File: src/rtl/pin_entry_auth.sv
// PIN entry and authentication front-end for the ATM PIN stage.
// Collects BCD digits from the keypad, compares them with the card's
// reference PIN, tracks failed attempts and locks the card after too many
// consecutive failures. An idle COLLECT session aborts after a timeout.
//
// Keypad handshake: i_key_valid, i_key_clear and i_key_enter are one-cycle
// strobes. They are only acted on in COLLECT and have no backpressure.
// Priority within one cycle is clear > enter > valid. All result outputs are
// derived from registered state only (Moore). o_dbg_state exposes the FSM
// encoding for observation and checkers.
module pin_entry_auth #(
  parameter int PIN_DIGITS  = 4,
  parameter int MAX_TRIES   = 3,
  parameter int TIMEOUT_CYC = 200
) (
  input  logic                    clk,
  input  logic                    rst,
  input  logic                    i_start,
  input  logic                    i_key_valid,
  input  logic [3:0]              i_key_digit,
  input  logic                    i_key_clear,
  input  logic                    i_key_enter,
  input  logic [4*PIN_DIGITS-1:0] i_pin_ref,
  output logic                    o_pin_ok,
  output logic                    o_pin_fail,
  output logic                    o_locked,
  output logic                    o_timeout,
  output logic                    o_busy,
  output logic [2:0]              o_digit_cnt,
  output logic [2:0]              o_tries_left,
  output logic [2:0]              o_dbg_state
);

  localparam int PW = 4 * PIN_DIGITS;

  localparam logic [2:0] S_IDLE    = 3'd0;
  localparam logic [2:0] S_COLLECT = 3'd1;
  localparam logic [2:0] S_CHECK   = 3'd2;
  localparam logic [2:0] S_OK      = 3'd3;
  localparam logic [2:0] S_FAIL    = 3'd4;
  localparam logic [2:0] S_LOCKED  = 3'd5;

  localparam logic [2:0] CNT_FULL  = 3'(PIN_DIGITS);
  localparam logic [2:0] TRIES_MAX = 3'(MAX_TRIES);
  // Timer value seen in the idle cycle that pushes it to TIMEOUT_CYC-1.
  localparam logic [7:0] TMO_LAST  = 8'(TIMEOUT_CYC - 2);

  logic [2:0]    state;
  logic [PW-1:0] pin_buf;
  logic [2:0]    cnt;
  logic [7:0]    timer;
  logic [2:0]    tries;
  logic          timeout_q;
  logic          digit_legal;
  logic          pin_match;

  assign digit_legal = (i_key_digit <= 4'd9);
  assign pin_match   = (cnt == CNT_FULL) && (pin_buf == i_pin_ref);

  // Main FSM: state transitions, digit buffer, inactivity timer and tries.
  always_ff @(posedge clk) begin
    if (rst) begin
      state     <= S_IDLE;
      pin_buf   <= '0;
      cnt       <= '0;
      timer     <= '0;
      tries     <= TRIES_MAX;
      timeout_q <= 1'b0;
    end else begin
      timeout_q <= 1'b0;
      case (state)
        S_IDLE: begin
          if (i_start) begin
            state   <= S_COLLECT;
            pin_buf <= '0;
            cnt     <= '0;
            timer   <= '0;
          end
        end
        S_COLLECT: begin
          if (i_key_clear) begin
            pin_buf <= '0;
            cnt     <= '0;
            timer   <= '0;
          end else if (i_key_enter) begin
            state <= S_CHECK;
          end else if (i_key_valid) begin
            // Any key press is activity, even when the digit is discarded.
            timer <= '0;
            if (digit_legal && (cnt < CNT_FULL)) begin
              pin_buf <= {pin_buf[PW-5:0], i_key_digit};
              cnt     <= cnt + 3'd1;
            end
          end else if (timer == TMO_LAST) begin
            state     <= S_IDLE;
            timeout_q <= 1'b1;
            pin_buf   <= '0;
            cnt       <= '0;
            timer     <= '0;
          end else begin
            timer <= timer + 8'd1;
          end
        end
        S_CHECK: begin
          if (pin_match) begin
            state <= S_OK;
            tries <= TRIES_MAX;
          end else begin
            state <= S_FAIL;
            if (tries != 3'd0) tries <= tries - 3'd1;
          end
        end
        S_OK: begin
          state   <= S_IDLE;
          pin_buf <= '0;
          cnt     <= '0;
        end
        S_FAIL: begin
          state   <= (tries == 3'd0) ? S_LOCKED : S_COLLECT;
          pin_buf <= '0;
          cnt     <= '0;
          timer   <= '0;
        end
        S_LOCKED: begin
          state <= S_LOCKED;
        end
        default: begin
          state <= S_IDLE;
        end
      endcase
    end
  end

  assign o_pin_ok     = (state == S_OK);
  assign o_pin_fail   = (state == S_FAIL);
  assign o_locked     = (state == S_LOCKED);
  assign o_timeout    = timeout_q;
  assign o_busy       = (state != S_IDLE) && (state != S_LOCKED);
  assign o_digit_cnt  = cnt;
  assign o_tries_left = tries;
  assign o_dbg_state  = state;

endmodule

File: config.mk
export PLATFORM = asap7
export DESIGN_NAME = pin_entry_auth
export DESIGN_NICKNAME = d
export VERILOG_FILES = /design/src/rtl/pin_entry_auth.sv
export SDC_FILE = /design/constraint.sdc
export NUM_CORES = 1
export LEC_CHECK = 0
export ABC_CLOCK_PERIOD_IN_PS = 192
export BUFFER_PORTS_ARGS = -buffer_cell BUFx2_ASAP7_75t_R
export CAP_MARGIN = 20
export CORE_ASPECT_RATIO = 0.5
export CORE_UTILIZATION = 32
export CORNER = BC
export CTS_CLUSTER_DIAMETER = 15
export DETAILED_ROUTE_END_ITERATION = 10
export GPL_TIMING_DRIVEN = 1
export HOLD_SLACK_MARGIN = 15.0
export PLACE_DENSITY_LB_ADDON = 0.3
export SYNTH_ARGS = -nofsm -noshare
export SYNTH_HDL_FRONTEND = slang
export SYNTH_SLANG_ARGS = --single-unit
export TNS_END_PERCENT = 50
File: constraint.sdc
# times in ps, capacitances in fF
create_clock -name clk -period 192 [get_ports clk]
set_clock_uncertainty 15 [all_clocks]
set_input_delay 9.6 -clock clk [delete_from_list [all_inputs] [get_ports clk]]
set_output_delay 9.6 -clock clk [all_outputs]
set_load 2 [all_outputs]
==> reports/metrics.yaml, run 1 <==
setup_viol: 31
gr-total-overflow: 0
n_antenna_cell: 0
htreeDepth: 2
cts_tree: "built"
numCtsBuffers: 5
clkTransAtPathRegs_ps: 17
p_sw_frac: 0.3340
status: "complete, but fails checks"
slowest_delay_ps: 42
ys.flop_type: "DFFHQNx1"
synthArstFlopShare: 0
routedWlPerCell_um: 1.662
wirelength_um: 658
power_w: 0.0008326
first_iter_violations: 25
cts.sinks: 34
netSwitchingPower_w: 0.0002781
rsz0062_at_grt: "yes"
grt_pass1_vias: 2406
fin_ws_ps: -23.86
maxSlewHeadroom: 0.8350
die_w_um: 15.70
hp-start: "i_pin_ref[11]"
insertion_delay_ps: 41
hp-class: "input pin to register"
gp_congestion: 0.5284
critPathLaunchType: "register"
io_pins: 40
hpwl_um: 468.5
cp.required_ps: 211
max_freq_mhz: 4633
critPathMostFrequentCell: "AND4x1"
m3_length_um: 319
yosysWarnings: 1
post_route_cells_drive_above_1_share: 0.6040
violations: "setup timing"
final_cells: 396
p_leak_nw: 30.53
grtUsageTotal: 0.05729
synth_area_leaders: "DFFHQNx1 (33%), XOR2x2 (7.5%), OA21x2 (7.1%)"
synth.avg_cell_area_um2: 0.1334
area_delta_synth_final_pct: 39.39
synth_area_um2: 30.02
seq_power_share: 0.355
wl_m2_um: 269
worstReg2RegStart: "pin_buf[3]"
vias: 2454
drcViolationCount: 0
grt_max_degree: 23
end_kind: "register"
final_cell_mix: "BUFx2 (64), BUFx3 (51), DFFHQNx1 (34)"
comb_power_share: 0.439
synth_top_cell_area_share: 0.3303
cp_cell_sequence: "XOR2x2 -> AND4x1 -> AND4x1 -> AND3x2 -> AND4x1 -> OA211x2 -> OA21x2"
synthDistinctLibCells: 37
placementRows: 25
die-height_um: 8.849
fin_crit_sh: 1.124
hold_viol: 0
slew_viol_final: 0
m4_length_um: 42
dieArea_um2: 138.9
fin_crit_ps: 215.9
start_util: 0.3255
worstMarginPinSlew_ps: 52.80
cts-root-buf: "BUFx4"
via_per_inst: 6.197
ys_seq_area_frac: 0.3303
p_per_area_nw_per_um2: 19900
place.port_buffers: 39
coreArea_um2: 92.22
worst_ep_arrival_time_ps: 235
synth_seq_cells: 34
intPower_w: 0.0005545
syn_nets: 251
synth_top_area_cell: "DFFHQNx1"
cp_num_buf_inv: 0
maxCapViolations: 0
power_frac_clock: 0.206
ir_worst_vdd_v: 0.004809
placed_cells: 352
critPathMaxFanout: 3
crit_family: "simple AND/OR/NAND/NOR gates"
worstSetupPathType: "register to register"
grt_pass1_wl_um: 1041
drt_first_pass_iters: 4
layout_commonest_cell: "BUFx2"
syn_inst: 225
tns_ps: -455.7
cp-startpoint: "pin_buf[3]"
crit_slowest_cell: "DFFHQNx1"
fin_nets: 372
ant_nets: 0
cts_max_path_buffers: 2
## per-layer routing
metal	vias to the layer above	track usage	part of all wire
M1	1017	-	-
M3	110	0.1178	0.48
M6	0	0	0
M2	1294	0.1268	0.41
M4	33	0.01169	0.064
M7	-	0	0
M5	0	0.01975	0.040
## timing repair
action                     in CTS  in global routing
setup endpoints to repair      32                 36
hold buffers                   27                  0
hold endpoints to repair       33                  0
setup buffers                   3                  3
gates resized for setup         4                  8
cloned                          1                  3
pin swaps                      18                 19
## sequential cells by signal (all words and copies together), names as in the netlist
| register | count |
|---|---|
| o_digit_cnt | 3 |
| o_tries_left | 3 |
| o_dbg_state | 3 |
| timer | 8 |
| pin_buf | 16 |
| o_timeout | 1 |
## synth_stat cells, types with 3 or more instances
cell	number
OR3x1	18
NAND2x1	9
DFFHQNx1	34
AND4x1	7
AOI21x1	5
OA21x2	21
AND2x2	8
AND3x1	16
BUFx6f	3
BUFx2	6
AO21x1	7
OAI21x1	4
NOR2x2	8
NOR2x1	9
XNOR2x2	4
OR4x1	3
INVx1	20
OA211x2	8
XOR2x2	14
## logic make-up (layout without fill, tap and decap cells)
logic type,Yosys count,in the layout,synth area share
flip-flops,34,34,0.3303
AO/OA/AOI/OAI,51,52,0.1957
XOR/XNOR,19,19,0.1020
AND/OR/NAND/NOR,88,89,0.3011
buffers and inverters,33,152,0.07091
## cell type report
type / count / area [um2]
clock buffers: 6 / 0.6269
clock inverters: 1 / 0.07290
fillers: 452 / 50.37
inverters: 23 / 1.166
multi-input cells: 160 / 18.49
flip-flops and latches: 34 / 9.914
well taps: 50 / 1.458
repair buffers: 122 / 10.12
## power groups by stage
stage | Sequential, W | Clock (W) | Combinational [W]
global route | 0.000296 | 0.000179 | 0.000379
global placement | 0.000306 | 0 | 0.000312
finish | 0.000296 | 0.000171 | 0.000365
floorplan | 0.000308 | 0 | 0.000230
CTS | 0.000296 | 0.000173 | 0.000343
detailed placement | 0.000306 | 0 | 0.000313
## final timing paths
kind,endpoint,slack (ps),cells past startpoint
min,o_tries_left[1],18,5
min reg2reg,pin_buf[14],37,2
max,o_tries_left[1],-24,7
max reg2reg,o_tries_left[1],-24,7
## metrics by stage
step | hold WS, ps | util | instance area (um2) | worst slack (ps)
after global routing | 16.94 | 0.4538 | 41.84 | -26.08
after CTS | 18.27 | 0.4457 | 41.10 | -22.23
final | 17.69 | 0.4538 | 41.84 | -23.86
after floorplan | 1.528 | - | 30.09 | -29.33
after global placement | 16.52 | 0.4098 | 37.79 | -25.34
after detailed placement | 16.70 | 0.4098 | 37.79 | -29.77
## tightest hold or removal path: cells and delay by family
family | cells | cell delay [ps]
AO/OA/AOI/OAI | 2 | 37
XOR/XNOR | 1 | 18
buffers and inverters | 1 | 11
AND/OR/NAND/NOR | 1 | 10
Power figures use the tool's default switching activity.
==> inputs of run 2 (changes only) <==
- ABC_AREA: default -> 1
==> reports/metrics.yaml, run 2 <==
ys_seq_area_frac: 0.2607  # -0.06952
insertion_delay_ps: 42  # about the same
status: "complete, but fails checks"
end_kind: "register"
syn_nets: 343  # +37%
power_frac_clock: 0.202  # -0.004
first_iter_violations: 45  # +80%
die-height_um: 9.708  # +9.7%
place.port_buffers: 39  # unchanged
hold_viol: 0  # unchanged
setup_viol: 30  # -3.2%
worstSetupPathType: "register to register"
rr_worst_depth: 11  # +4
cts_max_path_buffers: 2  # unchanged
synthArstFlopShare: 0  # unchanged
gp_congestion: 0.5532  # +4.7%
p_sw_frac: 0.3878  # +0.05379
grtUsageTotal: 0.05515  # -0.002137
maxCapViolations: 0  # unchanged
post_route_cells_drive_above_1_share: 0.5057  # -0.09833
maxSlewHeadroom: 0.8337  # -0.001313
hold_ws_ps: 15.52  # -2.168 ps
crit_slowest_cell: "DFFHQNx2"
nFillCells: 629  # +39%
fin_crit_ps: 220.0  # +4.170 ps
synth_seq_cells: 34  # unchanged
htreeDepth: 2  # unchanged
grt_pass1_wl_um: 1222  # +17%
max_freq_mhz: 4545  # -1.9%
synth_area_leaders: "DFFHQNx1 (26%), AOI21x1 (9.2%), NAND2x1 (8.3%)"
p_per_area_nw_per_um2: 20970  # +5.4%
synth_area_um2: 38.03  # +27%
start_util: 0.3268  # +0.001292
dieArea_um2: 169.1  # +22%
use_m4: 0.01529  # +0.003597
fin_ws_ps: -28.03  # -4.170 ps
ir_worst_vdd_v: 0.006496  # +35%
coreArea_um2: 116.3  # +26%
final_cell_mix: "BUFx2 (72), INVx1 (44), BUFx3 (40)"
worstReg2RegStart: "o_dbg_state[2]"
grt_pass1_vias: 2801  # +16%
critPathMaxFanout: 5  # +2
cp.required_ps: 207  # -4 ps
seqCellArea_um2: 9.958  # +0.44%
numCtsBuffers: 5  # unchanged
top_regs: "pin_buf: 16 flops, timer: 8 flops"
use_m2: 0.1276  # +0.0008693
power_w: 0.001065  # +28%
via_per_inst: 5.773  # -6.8%
n_antenna_cell: 0  # unchanged
cp-endpoint: "pin_buf[13]"
r2r-end: "pin_buf[13]"
vias: 2846  # +16%
die_w_um: 17.42  # +11%
regMostFlops: "pin_buf"
tns_ps: -695.8  # -240.2 ps
cts_tree: "built"
io_pins: 40  # unchanged
worstMarginPinSlew_ps: 53.22  # +0.4204 ps
fin_crit_sh: 1.146  # +0.02172
synth_top_area_cell: "DFFHQNx1"
synth.avg_cell_area_um2: 0.1200  # -10%
syn_inst: 317  # +41%
fin_nets: 462  # +24%
multiInputGateArea_um2: 25.62  # +39%
slowest_delay_ps: 50  # +8 ps
grt_max_degree: 27  # +17%
slew_viol_final: 0  # unchanged
ant_nets: 0  # unchanged
cp-startpoint: "o_dbg_state[2]"
netSwitchingPower_w: 0.0004128  # +48%
netlist_top_cells_count: "INVx1 (46), NAND2x1 (36), DFFHQNx1 (34)"
placementRows: 28  # +12%
drcViolationCount: 0  # unchanged
synthDistinctLibCells: 31  # -16%
intPower_w: 0.0006517  # +18%
seq_power_share: 0.282  # -0.073
synth_most_common_cell: "INVx1"
grt_use_m3: 0.1026  # -0.01527
synth_top_cell_area_share: 0.2607  # -0.06952
area_delta_synth_final_pct: 33.51
wirelength_um: 718  # +9.1%
clkTransAtPathRegs_ps: 16  # about the same
grt.busiest_layer: "M2"
gr-total-overflow: 0  # unchanged
rsz0062_at_grt: "yes"
routedWlPerCell_um: 1.456  # -12%
hpwl_um: 548.6  # +17%
violations: "setup timing"
p_leak_nw: 35.70  # +17%
cts-root-buf: "BUFx4"
layout_commonest_cell: "BUFx2"
cts.sinks: 34  # unchanged
ys.flop_type: "DFFHQNx1"
comb_power_share: 0.517  # +0.078
critPathMostFrequentCell: "NOR2x2"
post-route-util: 0.4363  # -0.01741
worst_ep_arrival_time_ps: 235  # about the same
yosysWarnings: 1  # unchanged
hp-class: "input pin to register"
critPathLaunchType: "register"
cp_cell_sequence: "INVx5 -> NOR2x2 -> NAND2x2 -> NOR2x1 -> AO21x2 -> INVx2 -> OAI21x1 -> NOR2x2 -> BUFx6f -> NAND2x1 -> AOI21x1"
ff2ff_setup_slack_ps: -28  # -4 ps
drt_first_pass_iters: 3  # -1
largest_reg_flops: 16  # unchanged
==> run 2: what timing repair did <==
action                                  CTS  global route
pin swaps                                 6             9
setup buffers                             3             3
hold endpoints to repair                 34             0
endpoints found under the setup margin   30            31
hold buffers                             33             0
gates resized for setup                  11             7
==> run 2: cell families after synthesis <==
| family | after synthesis | synth area share |
|---|---|---|
| simple gates | 128 | 0.3298 |
| flops | 34 | 0.2607 |
| buf+inv | 59 | 0.09049 |
| compound gates | 70 | 0.2094 |
| xor+xnor | 26 | 0.1097 |
==> run 2: power by group through the flow <==
| stage | Sequential (W) | Combinational [W] | Clock [W] |
|---|---|---|---|
| after floorplan | 0.000312 | 0.000355 | 0 |
| after global placement | 0.000310 | 0.000497 | 0 |
| after detailed placement | 0.000310 | 0.000496 | 0 |
| after CTS | 0.000300 | 0.000538 | 0.000218 |
| after global routing | 0.000301 | 0.000571 | 0.000227 |
| final | 0.000300 | 0.000550 | 0.000215 |
==> run 2: how the worst min path moves through the flow <==
stage	startpoint	to	slack [ps]	cells after the start
after floorplan	i_key_enter	o_timeout	4	2
after global placement	i_key_enter	o_timeout	19	3
after detailed placement	i_key_enter	o_timeout	19	3
after CTS	i_key_clear	o_dbg_state[1]	16	7
after global routing	i_key_clear	o_dbg_state[1]	18	7
final	i_key_clear	o_dbg_state[1]	16	7
==> run 2: area by class of cell <==
| type | instances | share of cell area |
|---|---|---|
| Inverter | 48 | 0.04337 |
| Clock buffer | 8 | 0.01838 |
| Tap cell | 56 | 0.03217 |
| Multi-Input combinational cell | 224 | 0.5046 |
| Sequential cell | 34 | 0.1962 |
| Timing Repair Buffer | 123 | 0.2053 |
==> run 2: stage by stage <==
stage | instances | worst slack, ps | area [um2]
2_1_floorplan | 317 | -41.46 | 38.26
3_5_place_dp | 446 | -25.66 | 45.85
6_report | 493 | -28.03 | 50.77
5_1_grt | 493 | -34.72 | 50.77
3_3_place_gp | 446 | -23.67 | 45.85
4_1_cts | 490 | -26.62 | 50.01
==> run 2: worst max-delay path: cells and delay by family (launching register included) <==
kind / cells / cell delay, ps
DFF: 1 / 50
AOI/OAI and AO/OA: 3 / 43
and+or+nand+nor: 5 / 61
buffers and inverters: 3 / 35
==> run 2: layer usage <==
| metal | vias up | share of wire | wire [um] |
|---|---|---|---|
| M7 | - | 0 | 0 |
| M4 | 38 | 0.046 | 33 |
| M6 | 0 | 0 | 0 |
| M5 | 0 | 0.054 | 39 |
| M3 | 77 | 0.46 | 328 |
| M2 | 1497 | 0.44 | 316 |
| M1 | 1234 | - | - |
==> inputs of run 3 (changes only) <==
- ABC_CLOCK_PERIOD_IN_PS: 192 -> 283
- CTS_CLUSTER_SIZE: default -> 12
- clock period: 192 -> 283 ps (I/O delays scaled with it)
==> reports/metrics.yaml, run 3 (synthesized netlist as in run 2, its figures left out) <==
hp-class: "input pin to register"
critPathLaunchType: "register"
fin_crit_sh: 0.9250  # -0.2210
grt_pass1_vias: 2649  # -5.4%
dieArea_um2: 169.1  # unchanged
gp_congestion: 0.5229  # -5.5%
maxSlewHeadroom: 0.7131  # -0.1205
die_w_um: 17.42  # unchanged
hpwl_um: 511  # -6.9%
drcViolationCount: 0  # unchanged
multiInputGateArea_um2: 24.67  # -3.7%
grt_pass1_wl_um: 1151  # -5.8%
hold_ws_ps: 15.65  # +0.1267 ps
worst_ep_arrival_time_ps: 283  # +48 ps
coreArea_um2: 116.3  # unchanged
worstMarginPinSlew_ps: 91.79  # +38.57 ps
numCtsBuffers: 5  # unchanged
cts.sinks: 34  # unchanged
post_cts_resized: 0  # -11
regMostFlops: "pin_buf"
grt_max_degree: 20  # -26%
gr-total-overflow: 0  # unchanged
nFillCells: 605  # -3.8%
largest_reg_flops: 16  # unchanged
final_cell_mix: "BUFx2 (72), INVx1 (46), NAND2x1 (36)"
max_freq_mhz: 3820  # -16%
grtUsageTotal: 0.05255  # -0.002602
crit_slowest_cell: "DFFHQNx1"
worstReg2RegStart: "o_dbg_state[0]"
placementRows: 28  # unchanged
power_frac_clock: 0.251  # +0.049
io_pins: 40  # unchanged
netSwitchingPower_w: 0.0002469  # -40%
cts_setup_buffers: 0  # -3
rr_worst_depth: 10  # -1
hold_viol: 0  # unchanged
seqCellArea_um2: 9.914  # -0.44%
tns_ps: 0  # +695.8 ps
maxCapViolations: 0  # unchanged
p_per_area_nw_per_um2: 13770  # -34%
layout_commonest_cell: "BUFx2"
clkTransAtPathRegs_ps: 17  # about the same
cts_tree: "built"
slowest_delay_ps: 55  # +5 ps
area_delta_synth_final_pct: 18.25
setup_viol: 0  # -100%
slew_viol_final: 0  # unchanged
cp_cell_sequence: "NAND2x2 -> NOR2x1 -> AND2x4 -> AO21x2 -> INVx2 -> OAI21x1 -> NOR2x2 -> NAND2x1 -> AOI21x1 -> BUFx2"
fin_nets: 415  # -10%
start_util: 0.3268  # unchanged
seq_power_share: 0.331  # +0.049
post-route-util: 0.3865  # -0.04988
holdBufCountCts: 33  # unchanged
fin_crit_ps: 261.8  # +41.75 ps
end_kind: "register"
drt_first_pass_iters: 3  # unchanged
die-height_um: 9.708  # unchanged
hp-start: "i_pin_ref[13]"
cp.required_ps: 304  # +97 ps
rsz0062_at_grt: "no"
status: "finished, final reports clean"
p_leak_nw: 28.88  # -19%
comb_power_share: 0.418  # -0.099
top_regs: "pin_buf: 16 flops, timer: 8 flops"
via_per_inst: 6.090  # +5.5%
p_sw_frac: 0.3987  # +0.01095
worstSetupPathType: "register to register"
routedWlPerCell_um: 1.542  # +5.8%
vias: 2710  # -4.8%
cts_max_path_buffers: 2  # unchanged
ant_nets: 0  # unchanged
post_route_cells_drive_above_1_share: 0.3959  # -0.1098
critPathMaxFanout: 19  # +14
htreeDepth: 2  # unchanged
place.port_buffers: 39  # unchanged
cts-root-buf: "BUFx4"
cp-startpoint: "o_dbg_state[0]"
intPower_w: 0.0003723  # -43%
ir_worst_vdd_v: 0.004379  # -33%
first_iter_violations: 22  # -51%
insertion_delay_ps: 42  # about the same
holdPathStages: 7  # unchanged
wirelength_um: 686  # -4.5%
n_antenna_cell: 0  # unchanged
run 3: changes by cell type in the layout (fill, tap and decap cells not counted), sizes merged:
cell	delta
BUF	-48
run 3: power by group through the flow:
stage,clock [W],combinational (W),sequential [W]
after floorplan,0,0.000235,0.000211
after global placement,0,0.000250,0.000212
after detailed placement,0,0.000250,0.000212
after CTS,0.000158,0.000261,0.000205
after global routing,0.000164,0.000271,0.000205
final,0.000155,0.000259,0.000205
run 3: critical path, delay by kind of cell (launching register included):
kind / cells / cell delay, ps
AND/OR/NAND/NOR: 5 / 111
flip-flops: 1 / 55
AO/OA/AOI/OAI: 3 / 45
buffers and inverters: 2 / 22
run 3: routing by layer:
metal / up-vias / global-route usage / wire length, um
M6: 0 / 0 / 0
M4: 37 / 0.01760 / 34
M5: 0 / 0.02078 / 32
M3: 92 / 0.09882 / 315
M2: 1441 / 0.1193 / 303
M1: 1140 / - / -
M7: - / 0 / 0
run 3: worst paths after layout:
path                      to  slack, ps
max               pin_buf[2]         21
min reg2reg      pin_buf[15]         32
min          o_tries_left[2]         16
max reg2reg       pin_buf[2]         21
run 3: area by class of cell:
cell class | instances | area share
repair buffers | 76 | 0.1245
multi-input cells | 224 | 0.5486
well taps | 56 | 0.03632
flip-flops and latches | 34 | 0.2205
clock buffers | 7 | 0.02173
inverters | 48 | 0.04831
run 3: stage by stage:
stage                     total power [W]  worst slack [ps]  cells  cell area [um2]
final                           0.0006192             21.22    445            44.96
after global routing            0.0006398             12.10    445            44.96
after floorplan                 0.0004461             44.96    317            38.02
after CTS                       0.0006242             21.00    445            44.96
after global placement          0.0004622             33.43    405            41.58
after detailed placement        0.0004613             33.42    405            41.58
